File: config.mk
export PLATFORM = ihp-sg13g2
export DESIGN_NAME = mtimer_resp
export DESIGN_NICKNAME = d
export VERILOG_FILES = /design/src/rtl/mtimer_pkg.sv /design/src/rtl/mtimer_prescaler.sv /design/src/rtl/mtimer_resp.sv
export SDC_FILE = /design/constraint.sdc
export NUM_CORES = 1
export LEC_CHECK = 0
export CAP_MARGIN = 5
export CELL_PAD_IN_SITES_DETAIL_PLACEMENT = 1
export CELL_PAD_IN_SITES_GLOBAL_PLACEMENT = 2
export CORE_UTILIZATION = 43
export CTS_BUF_LIST = sg13g2_buf_2
export CTS_CLUSTER_SIZE = 5
export DETAILED_ROUTE_END_ITERATION = 7
export DONT_BUFFER_PORTS = 1
export PLACE_DENSITY = 0.85
export SLEW_MARGIN = 15
export SYNTH_ARGS = -nofsm -noshare
export SYNTH_HDL_FRONTEND = slang
export SYNTH_SLANG_ARGS = --single-unit
File: constraint.sdc
create_clock -name clk -period 2.3 [get_ports clk]
set_input_delay 0.46 -clock clk [delete_from_list [all_inputs] [get_ports clk]]
set_output_delay 0.46 -clock clk [all_outputs]
set_load 0.01 [all_outputs]
File: src/rtl/mtimer_pkg.sv
// Shared constants for the machine-timer peripheral: register offsets, CTRL bits,
// load/store width codes and the lane-merge helper used by byte/half stores.
package mtimer_pkg;

   localparam logic [2:0] OFF_MTIME_LO    = 3'd0;
   localparam logic [2:0] OFF_MTIME_HI    = 3'd1;
   localparam logic [2:0] OFF_MTIMECMP_LO = 3'd2;
   localparam logic [2:0] OFF_MTIMECMP_HI = 3'd3;
   localparam logic [2:0] OFF_CTRL        = 3'd4;
   localparam logic [2:0] OFF_PRESCALE    = 3'd5;
   localparam logic [2:0] OFF_STATUS      = 3'd6;

   localparam int unsigned CTRL_EN       = 0;
   localparam int unsigned CTRL_IRQ_EN   = 1;
   localparam int unsigned CTRL_PERIODIC = 2;

   localparam logic [2:0] F3_B  = 3'b000;
   localparam logic [2:0] F3_H  = 3'b001;
   localparam logic [2:0] F3_W  = 3'b010;
   localparam logic [2:0] F3_BU = 3'b100;
   localparam logic [2:0] F3_HU = 3'b101;

   localparam logic [63:0] MTIMECMP_RST = 64'hFFFF_FFFF_FFFF_FFFF;

   function automatic logic [31:0] merge_lanes(input logic [31:0] old_word,
                                               input logic [31:0] lane_data,
                                               input logic [3:0]  be);
      logic [31:0] res;
      for (int i = 0; i < 4; i++) begin
         res[8*i +: 8] = be[i] ? lane_data[8*i +: 8] : old_word[8*i +: 8];
      end
      return res;
   endfunction

endpackage

File: src/rtl/mtimer_prescaler.sv
// Prescale counter: while enabled, counts up and wraps to 0 on reaching the prescale
// value, emitting a one-cycle tick on the wrapping cycle.
module mtimer_prescaler #(
   parameter int unsigned PRESCALE_W = 16
) (
   input  logic                  clk,
   input  logic                  reset,
   input  logic                  en,
   input  logic [PRESCALE_W-1:0] prescale,
   input  logic                  clr,
   output logic                  tick
);

   logic [PRESCALE_W-1:0] cnt_q, cnt_d;

   assign tick = en & (cnt_q == prescale);

   always_comb begin
      cnt_d = cnt_q;
      if (clr) begin
         cnt_d = '0;
      end else if (tick) begin
         cnt_d = '0;
      end else if (en) begin
         cnt_d = cnt_q + 1'b1;
      end
   end

   always_ff @(posedge clk) begin
      if (reset) begin
         cnt_q <= '0;
      end else begin
         cnt_q <= cnt_d;
      end
   end

endmodule

File: src/rtl/mtimer_resp.sv
// Memory-mapped machine timer on the MW-stage load/store bus: 64-bit mtime/mtimecmp,
// prescaled tick, one-shot or periodic compare, and a W1C pending flag driving intr_exc.
module mtimer_resp
   import mtimer_pkg::*;
#(
   parameter logic [31:0] BASE_ADDR  = 32'h0000_0400,
   parameter int unsigned PRESCALE_W = 16
) (
   input  logic        clk,
   input  logic        reset,
   input  logic [31:0] addr,
   input  logic [31:0] wdata,
   input  logic        wr_en,
   input  logic        rd_en,
   input  logic [2:0]  func3,
   output logic        hit,
   output logic [31:0] rdata,
   output logic        intr_exc
);

   logic [63:0]           mtime_q, mtime_d;
   logic [63:0]           mtimecmp_q, mtimecmp_d;
   logic [31:0]           ctrl_q, ctrl_d;
   logic [PRESCALE_W-1:0] prescale_q, prescale_d;
   logic                  pending_q, pending_d;
   logic [31:0]           hi_shadow_q, hi_shadow_d;

   logic [2:0]  off;
   logic [3:0]  be;
   logic [31:0] wlane;
   logic        wr_hit;
   logic [7:0]  wr_sel;
   logic        tick;
   logic        en, periodic, cmp_eq, pend_set, w1c;
   logic [31:0] rd_word;
   logic [7:0]  rd_byte;
   logic [15:0] rd_half;

   assign off      = addr[4:2];
   assign hit      = (addr[31:5] == BASE_ADDR[31:5]);
   assign en       = ctrl_q[CTRL_EN];
   assign periodic = ctrl_q[CTRL_PERIODIC];
   assign cmp_eq   = (mtime_q == mtimecmp_q);

   // Replicate store data across lanes so the byte enables alone pick the target bytes.
   always_comb begin
      be    = 4'b0000;
      wlane = wdata;
      case (func3)
         F3_B: begin
            be    = 4'b0001 << addr[1:0];
            wlane = {4{wdata[7:0]}};
         end
         F3_H: begin
            be    = addr[1] ? 4'b1100 : 4'b0011;
            wlane = {2{wdata[15:0]}};
         end
         F3_W:    be = 4'b1111;
         default: be = 4'b0000;
      endcase
   end

   assign wr_hit = hit & wr_en & (|be);
   assign wr_sel = wr_hit ? (8'b0000_0001 << off) : 8'b0000_0000;
   assign w1c    = wr_sel[OFF_STATUS] & be[0] & wlane[0];

   mtimer_prescaler #(
      .PRESCALE_W (PRESCALE_W)
   ) u_prescaler (
      .clk      (clk),
      .reset    (reset),
      .en       (en),
      .prescale (prescale_q),
      .clr      (wr_sel[OFF_PRESCALE]),
      .tick     (tick)
   );

   assign pend_set = periodic ? (tick & cmp_eq) : (en & (mtime_q >= mtimecmp_q));

   always_comb begin
      mtime_d     = mtime_q;
      mtimecmp_d  = mtimecmp_q;
      ctrl_d      = ctrl_q;
      prescale_d  = prescale_q;
      hi_shadow_d = hi_shadow_q;
      pending_d   = pend_set | (pending_q & ~w1c);

      // A software write to either mtime half suppresses that cycle's increment.
      if (wr_sel[OFF_MTIME_LO]) begin
         mtime_d[31:0] = merge_lanes(mtime_q[31:0], wlane, be);
      end else if (wr_sel[OFF_MTIME_HI]) begin
         mtime_d[63:32] = merge_lanes(mtime_q[63:32], wlane, be);
      end else if (tick) begin
         mtime_d = (periodic && cmp_eq) ? 64'd0 : mtime_q + 64'd1;
      end

      if (wr_sel[OFF_MTIMECMP_LO]) begin
         mtimecmp_d[31:0] = merge_lanes(mtimecmp_q[31:0], wlane, be);
      end
      if (wr_sel[OFF_MTIMECMP_HI]) begin
         mtimecmp_d[63:32] = merge_lanes(mtimecmp_q[63:32], wlane, be);
      end
      if (wr_sel[OFF_CTRL]) begin
         ctrl_d = merge_lanes(ctrl_q, wlane, be);
      end
      if (wr_sel[OFF_PRESCALE]) begin
         for (int i = 0; i < PRESCALE_W; i++) begin
            if (be[i/8]) prescale_d[i] = wlane[i];
         end
      end

      // Latch the upper half on a low-half read so a following high read is coherent.
      if (hit && rd_en && (off == OFF_MTIME_LO)) begin
         hi_shadow_d = mtime_q[63:32];
      end
   end

   always_ff @(posedge clk) begin
      if (reset) begin
         mtime_q     <= '0;
         mtimecmp_q  <= MTIMECMP_RST;
         ctrl_q      <= '0;
         prescale_q  <= '0;
         pending_q   <= 1'b0;
         hi_shadow_q <= '0;
      end else begin
         mtime_q     <= mtime_d;
         mtimecmp_q  <= mtimecmp_d;
         ctrl_q      <= ctrl_d;
         prescale_q  <= prescale_d;
         pending_q   <= pending_d;
         hi_shadow_q <= hi_shadow_d;
      end
   end

   assign intr_exc = pending_q & ctrl_q[CTRL_IRQ_EN];

   always_comb begin
      rd_word = '0;
      case (off)
         OFF_MTIME_LO:    rd_word = mtime_q[31:0];
         OFF_MTIME_HI:    rd_word = hi_shadow_q;
         OFF_MTIMECMP_LO: rd_word = mtimecmp_q[31:0];
         OFF_MTIMECMP_HI: rd_word = mtimecmp_q[63:32];
         OFF_CTRL:        rd_word = ctrl_q;
         OFF_PRESCALE:    rd_word = 32'(prescale_q);
         OFF_STATUS:      rd_word = {31'b0, pending_q};
         default:         rd_word = '0;
      endcase
   end

   assign rd_byte = rd_word[{addr[1:0], 3'b000} +: 8];
   assign rd_half = addr[1] ? rd_word[31:16] : rd_word[15:0];

   always_comb begin
      rdata = '0;
      if (hit && rd_en) begin
         case (func3)
            F3_B:    rdata = {{24{rd_byte[7]}}, rd_byte};
            F3_BU:   rdata = {24'b0, rd_byte};
            F3_H:    rdata = {{16{rd_half[15]}}, rd_half};
            F3_HU:   rdata = {16'b0, rd_half};
            default: rdata = rd_word;
         endcase
      end
   end

endmodule

==> flow_summary.yaml, run 1 <==
sta:
  timing.final.crit_period_ps: 2370
  maxSlewHeadroom: 0.813
  grt_setup_unrepaired: "yes"
  transition_at_the_pin_with_the_smallest_max_transition_slack_ps: 469
  fanout_violations: 1
  timing_max_transition_violations_final: 0
  setup_viol: 16
  max_freq_mhz: 422
  worst_clock_skew_ps: 38.9
  final.hold.worst_slack_ps: 33.8
  fin_crit_sh: 1.03
  setup_tns_ps: -432
  fin_ws_ps: -69.0
  hold_violations: 0
floorplan:
  initial_core_util: 0.433
  chipHeight_um: 301
  core_area_um2: 70200
  dieWidth_um: 301
  tap_cell_instance_count: 0
  floorplan.die_area_um2: 90600
  total_i_o_pin_count: 105
  std_cell_rows: 70
drt:
  drt.antenna.violating_nets: 0
  drt_wl_total_um: 93200
  dr.first_iter.drc_count: 1448
  drc: 0
  route.detailed.vias_per_inst: 6.69
  dr_total_vias: 16600
  route.detailed.wl_per_inst_um: 37.6
  detail_route.first_pass.iterations: 5
yosys:
  netlist_top_cells_count: "225 x dfrbpq_1, 212 x a21oi_1, 188 x buf_1"
  syn-instance-count: 2155
  synth.ff_latch_count: 225
  post-synth-top-count-cell: "dfrbpq_1"
  synth_top_area_cell: "dfrbpq_1"
  ys_top_cells_by_area: "dfrbpq_1 36%, mux2_1 8.8%, a21oi_1 6.3%"
  ys.warnings.count: 1
  netlist.area_leader.share: 0.362
  synthFlopType: "dfrbpq_1"
  average_size_of_a_mapped_cell_um2: 14.1
  netlist_area_um2: 30400
  yosysSeqAreaShare: 0.362
  synthDistinctLibCells: 37
pwr:
  leakage_uw: 2.20
  maximum_vdd_drop_uv: 9190
  power_density_nw_per_um2: 219
global_routing:
  grt_first_pass_wirelength_um: 133000
  antenna_violations_before_repair: 0
  vias_in_the_first_global_route: 16300
  metal4_usage: 0.00771
  grt_most_used_layer: "Metal2"
  globalRouteTotalUtil: 0.132
  globalRouteOverflowTotal: 0
  maximum_number_of_pins_on_one_net_before_global_route_repair: 212
  fraction_of_metal2_tracks_used_by_global_routing: 0.330
  global_route.usage.metal3: 0.204
placement:
  dp_hpwl_um: 71800
  placement.io_buffers: 0
  routabilityCongestion: 0.554
  post_dp_cell_area_um2: 31800
finish:
  drive_above_1_share: 0.112
  layout.nets: 2522
  antenna_cells: 0
  design_area_um2: 33500
  areaGrowthSynthToFinish_pct: 9.95
  fillers: 5058
min_path:
  worstHoldPathType: "input port to register"
worst_setup_path:
  critPathMaxFanout: 2
  critical_path.slowest_cell: "a221oi_1"
  critPathLaunchType: "register"
  critical_path.endpoint_type: "primary output"
  worstSetupPathType: "register to primary output"
  worst-endpoint-arrival_ps: 1910
  timing.critical_path.slowest_cell_delay_ps: 210
  crit_path_cell_trace: "buf_8, inv_8, o21ai_1, a22oi_1, a21oi_2, nand2_2, o21ai_1, o21ai_1, a221oi_1, buf_2, buf_8"
  cp_common_cell: "o21ai_1"
  timing.critical_path.required_ps: 1840
clocking:
  clock_pin_slew_reported_for_the_worst_setup_and_hold_paths_after_clock_tree_synthesis_ps: 50
  clock_tree.htree_level_count: 4
  clockBufferDepth: 3
  root_buffer: "buf_2"
  cts_tree: "built"
  insertion_delay_ps: 540
  numCtsBuffers: 77
  clock-sinks: 225
flow_run:
  max_cap_viol_count: 0
run_status:
  violations: "max-fanout violations, negative setup slack"
  result_of_the_run: "finished with violations"
## per-stage QoR
stage / total power [uW] / util / std cells / setup slack [ps]
final: 7340 / 0.477 / 2478 / -69.0
after global routing: 7560 / 0.477 / 2478 / -255
after CTS: 7300 / 0.471 / 2449 / -69.8
after detailed placement: 5530 / 0.453 / 2332 / -2.58
after global placement: 5520 / 0.453 / 2332 / 4.82
after floorplan: 5470 / - / 2379 / 97.1
## flip-flops by register name, indices dropped and copies added, names as in the netlist
signal,cells
mtime_q,64
mtimecmp_q,64
ctrl_q,32
hi_shadow_q,32
prescale_q,16
u_prescaler.cnt_q,16
pending_q,1
## worst paths after layout
check	cells after the start	start	endpoint	slack, ps
setup / recovery	11	mtime_q[13]	rdata[5]	-70
hold / removal	1	reset	prescale_q[5]	30
setup reg to reg	10	mtime_q[2]	mtime_q[63]	140
hold reg to reg	2	hi_shadow_q[29]	hi_shadow_q[29]	310
## metal layers
metal / vias up / routed length, um
Metal1: 7853 / -
Metal2: 7985 / 47200
Metal3: 722 / 39500
Metal4: 16 / 6320
Metal5: - / 236
## logic make-up (layout without fill, tap and decap cells)
group,after synthesis,count (layout),share of synthesized area
xor+xnor,80,80,0.0381
simple gates,835,835,0.243
compound gates,490,490,0.159
other cells,1,225,0.000238
flops,225,225,0.362
buf+inv,371,470,0.103
mux,153,153,0.0945
## power by group
group | switching, uW | total (uW) | internal [uW]
Combinational | 259 | 379 | 119
Sequential | 0.000000137 | 5100 | 5100
Clock | 1130 | 1860 | 722
## cell type report
type                       instances  area, um2  area share
clock buffer                      81        735      0.0220
clock inverter                    25        138     0.00412
sequential                       225      11100       0.331
timing repair buffer             312       3120      0.0931
tie                              225       1630      0.0488
inverter                          52        307     0.00916
multi-input combinational       1558      16500       0.492
## placed cells by master, fill, tap and decap left out, types with 2 or more instances in the layout
master and n:
a221oi_1 17, and4_2 2, nand2_2 6, or2_1 75, nand2_1 123, nand3b_1 7, nand4_1 38, nor4_1 28
nor2_2 12, nand3_1 61, mux4_1 5, buf_2 132, and2_1 50, buf_1 199, a22oi_1 89, tiehi 225
buf_4 27, nand2b_1 90, a21oi_2 23, nor2_1 149, nor3_2 4, nor3_1 62, a21oi_1 192, xor2_1 35
inv_2 4, nor4_2 4, inv_1 71, dfrbpq_1 201, nor2b_1 91, xnor2_1 45, mux2_1 147, buf_8 34
dfrbpq_2 24, a21o_1 32, and3_1 13, o21ai_1 137, or3_1 3, and4_1 12, or4_1 2
## critical path, delay by kind of cell (launching register included)
kind | cells | cell delay [ps]
DFF | 1 | 200
buffers and inverters | 4 | 330
AOI/OAI and AO/OA | 6 | 800
and+or+nand+nor | 1 | 70
## what timing repair did
item,CTS,global route
hold buffers,0,1
setup buffers,13,31
pin swaps,14,25
endpoints found under the hold margin,0,4
gates cloned,0,0
setup endpoints to repair,32,42
resized for setup,66,38
Note: power is estimated with default switching activity, not from simulation.
==> run 2: changes to the inputs <==
CORE_UTILIZATION = 42   (was 43)
PLACE_DENSITY = 0.84   (was 0.85)
SYNTH_HIERARCHICAL = 1   (was not set)
==> run 2 against run 1 <==
The run still ends with max-fanout violations, negative setup slack unresolved. Flip-flop and latch count did not move. Non-clock buffer count fell by 5. Global-route usage fell by 0.11 points. Area after synthesis rose by 0.31%. Maximum frequency fell by 1.8%. Sequential power barely moved. Sequential share of layout area rose by 0.55 points. Largest cell class unchanged.
==> flow_summary.yaml, run 2 <==
clocking:
  clockBufferDepth: 3
  clock_pin_slew_reported_for_the_worst_setup_and_hold_paths_after_clock_tree_synthesis_ps: 60
  root_buffer: "buf_2"
  numCtsBuffers: 76
  clock-sinks: 225
  cts_tree: "built"
  clock_tree.htree_level_count: 4
  insertion_delay_ps: 590
worst_setup_path:
  critical_path.endpoint_type: "primary output"
  worst-endpoint-arrival_ps: 1950
  worstSetupPathType: "register to primary output"
  timing.critical_path.required_ps: 1840
  critPathMaxFanout: 6
  critPathLaunchType: "register"
global_routing:
  antenna_violations_before_repair: 1
  globalRouteOverflowTotal: 0
  vias_in_the_first_global_route: 16500
  globalRouteTotalUtil: 0.131
  maximum_number_of_pins_on_one_net_before_global_route_repair: 231
  grt_first_pass_wirelength_um: 137000
run_status:
  violations: "max-fanout violations, negative setup slack"
  result_of_the_run: "finished with violations"
sta:
  max_freq_mhz: 414
  fin_ws_ps: -113
  grt_setup_unrepaired: "yes"
  timing_max_transition_violations_final: 0
  hold_violations: 0
  setup_tns_ps: -1400
  setup_viol: 22
  final.hold.worst_slack_ps: 6.08
  maxSlewHeadroom: 0.835
  timing.final.crit_period_ps: 2410
  fin_crit_sh: 1.05
  worst_clock_skew_ps: 75.6
  fanout_violations: 2
  transition_at_the_pin_with_the_smallest_max_transition_slack_ps: 414
flow_run:
  max_cap_viol_count: 0
floorplan:
  chipHeight_um: 305
  std_cell_rows: 70
  floorplan.die_area_um2: 92800
  total_i_o_pin_count: 105
  dieWidth_um: 305
  core_area_um2: 71300
  initial_core_util: 0.429
  tap_cell_instance_count: 0
pwr:
  p_total_uw: 7410
  power_density_nw_per_um2: 225
  leakage_uw: 2.27
  maximum_vdd_drop_uv: 3370
drt:
  route.detailed.vias_per_inst: 6.72
  drt.antenna.violating_nets: 0
  drt_wl_total_um: 96300
  dr_total_vias: 16900
  detail_route.first_pass.iterations: 5
  drc: 0
  route.detailed.wl_per_inst_um: 38.2
  dr.first_iter.drc_count: 1386
yosys:
  synthDistinctLibCells: 38
  syn-instance-count: 2192
  netlist_area_um2: 30500
  netlist_top_cells_count: "261 x nand2_1, 225 x dfrbpq_1, 212 x a21oi_1"
  ys.warnings.count: 4
  synthFlopType: "dfrbpq_1"
  synth_top_area_cell: "dfrbpq_1"
  ys_top_cells_by_area: "dfrbpq_1 36%, a21oi_1 6.3%, nand2_1 6.2%"
  post-synth-top-count-cell: "nand2_1"
  synth.ff_latch_count: 225
  average_size_of_a_mapped_cell_um2: 13.9
  yosysSeqAreaShare: 0.361
  netlist.area_leader.share: 0.361
finish:
  largest_registers: "mtime_q x64, mtimecmp_q x64"
  antenna_cells: 0
  register_area_um2: 11100
  multi_input_comb_area_um2: 16200
  fillers: 5201
  mostFrequentLayoutCell: "nand2_1"
  drive_above_1_share: 0.108
  mostFrequentLayoutCells: "257 x nand2_1, 225 x tiehi, 209 x buf_1"
  layout.nets: 2560
  areaGrowthSynthToFinish_pct: 7.81
placement:
  dp_worst_setup_slack_ps: -57.9
  dp_hpwl_um: 74800
  placement.io_buffers: 0
  routabilityCongestion: 0.572
min_path:
  worstHoldPathType: "input port to register"
[run 2: cell types whose count changed after synthesis, sizes merged, moves of 15 or more]
| cell | before | now |
|---|---|---|
| nor2b | 92 | 48 |
| inv | 52 | 76 |
| and3 | 14 | 34 |
| o21ai | 137 | 152 |
| nor2 | 161 | 114 |
| nand3 | 61 | 43 |
| a221oi | 17 | 42 |
| a21o | 32 | 13 |
| nand2 | 129 | 265 |
| nand2b | 90 | 69 |
| mux2 | 148 | 88 |
| nor4 | 32 | 69 |
[run 2: repair_timing]
| item | 4_1_cts | 5_1_grt |
|---|---|---|
| hold endpoints to repair | 1 | 24 |
| setup buffers | 12 | 35 |
| pin swaps | 13 | 27 |
| resized for setup | 35 | 50 |
| endpoints found under the setup margin | 32 | 66 |
| hold buffers | 1 | 9 |
[run 2: area by class of cell]
| class | count | area share |
|---|---|---|
| Multi-Input combinational cell | 1578 | 0.492 |
| Sequential cell | 225 | 0.336 |
| Timing Repair Buffer | 307 | 0.0822 |
| Tie cell | 225 | 0.0496 |
| Clock buffer | 81 | 0.0223 |
| Inverter | 76 | 0.0131 |
| Clock inverter | 29 | 0.00513 |
[run 2: kinds of logic after synthesis]
kind of cell | Yosys count | share of synthesized area
xor+xnor | 88 | 0.0418
simple gates | 890 | 0.263
compound gates | 511 | 0.167
buf+inv | 387 | 0.113
other cells | 2 | 0.000475
flops | 225 | 0.361
mux | 89 | 0.0535
[run 2: worst paths after layout]
path	endpoint	startpoint	cells past startpoint	slack, ps
worst max-delay path	rdata[8]	mtime_q[24]	9	-110
worst min-delay path	hi_shadow_q[6]	reset	1	6
worst max register to register	mtime_q[5]	mtimecmp_q[31]	12	90
worst min register to register	hi_shadow_q[12]	hi_shadow_q[12]	2	310
[run 2: metal layers]
layer,up-vias,global-route usage,wire length (um)
Metal5,-,0.00110,496
Metal4,43,0.0125,7080
Metal3,743,0.212,43200
Metal2,8143,0.310,45500
Metal1,8019,-,-
[run 2: worst max-delay path: stages (launching register included)]
cell,delay [ps]
dfrbpq_2,230
mux2_1,150
a22oi_1,100
o21ai_1,140
buf_1,100
buf_1,60
a22oi_1,100
inv_1,80
a221oi_1,290
nor2_2,110
[run 2: report_power, final]
part           internal, uW  total [uW]  switching [uW]
logic                   126         394             267
registers              5100        5100           0.955
clock network           732        1910            1180
total                  5960        7410            1450
[run 2: per-stage QoR]
step           cells  utilization  instance area (um2)
6_report        2521        0.462                32900
5_1_grt         2521        0.462                32900
4_1_cts         2479        0.454                32400
3_5_place_dp    2362        0.439                31300
3_3_place_gp    2362        0.439                31300
2_1_floorplan   2415            -                32200
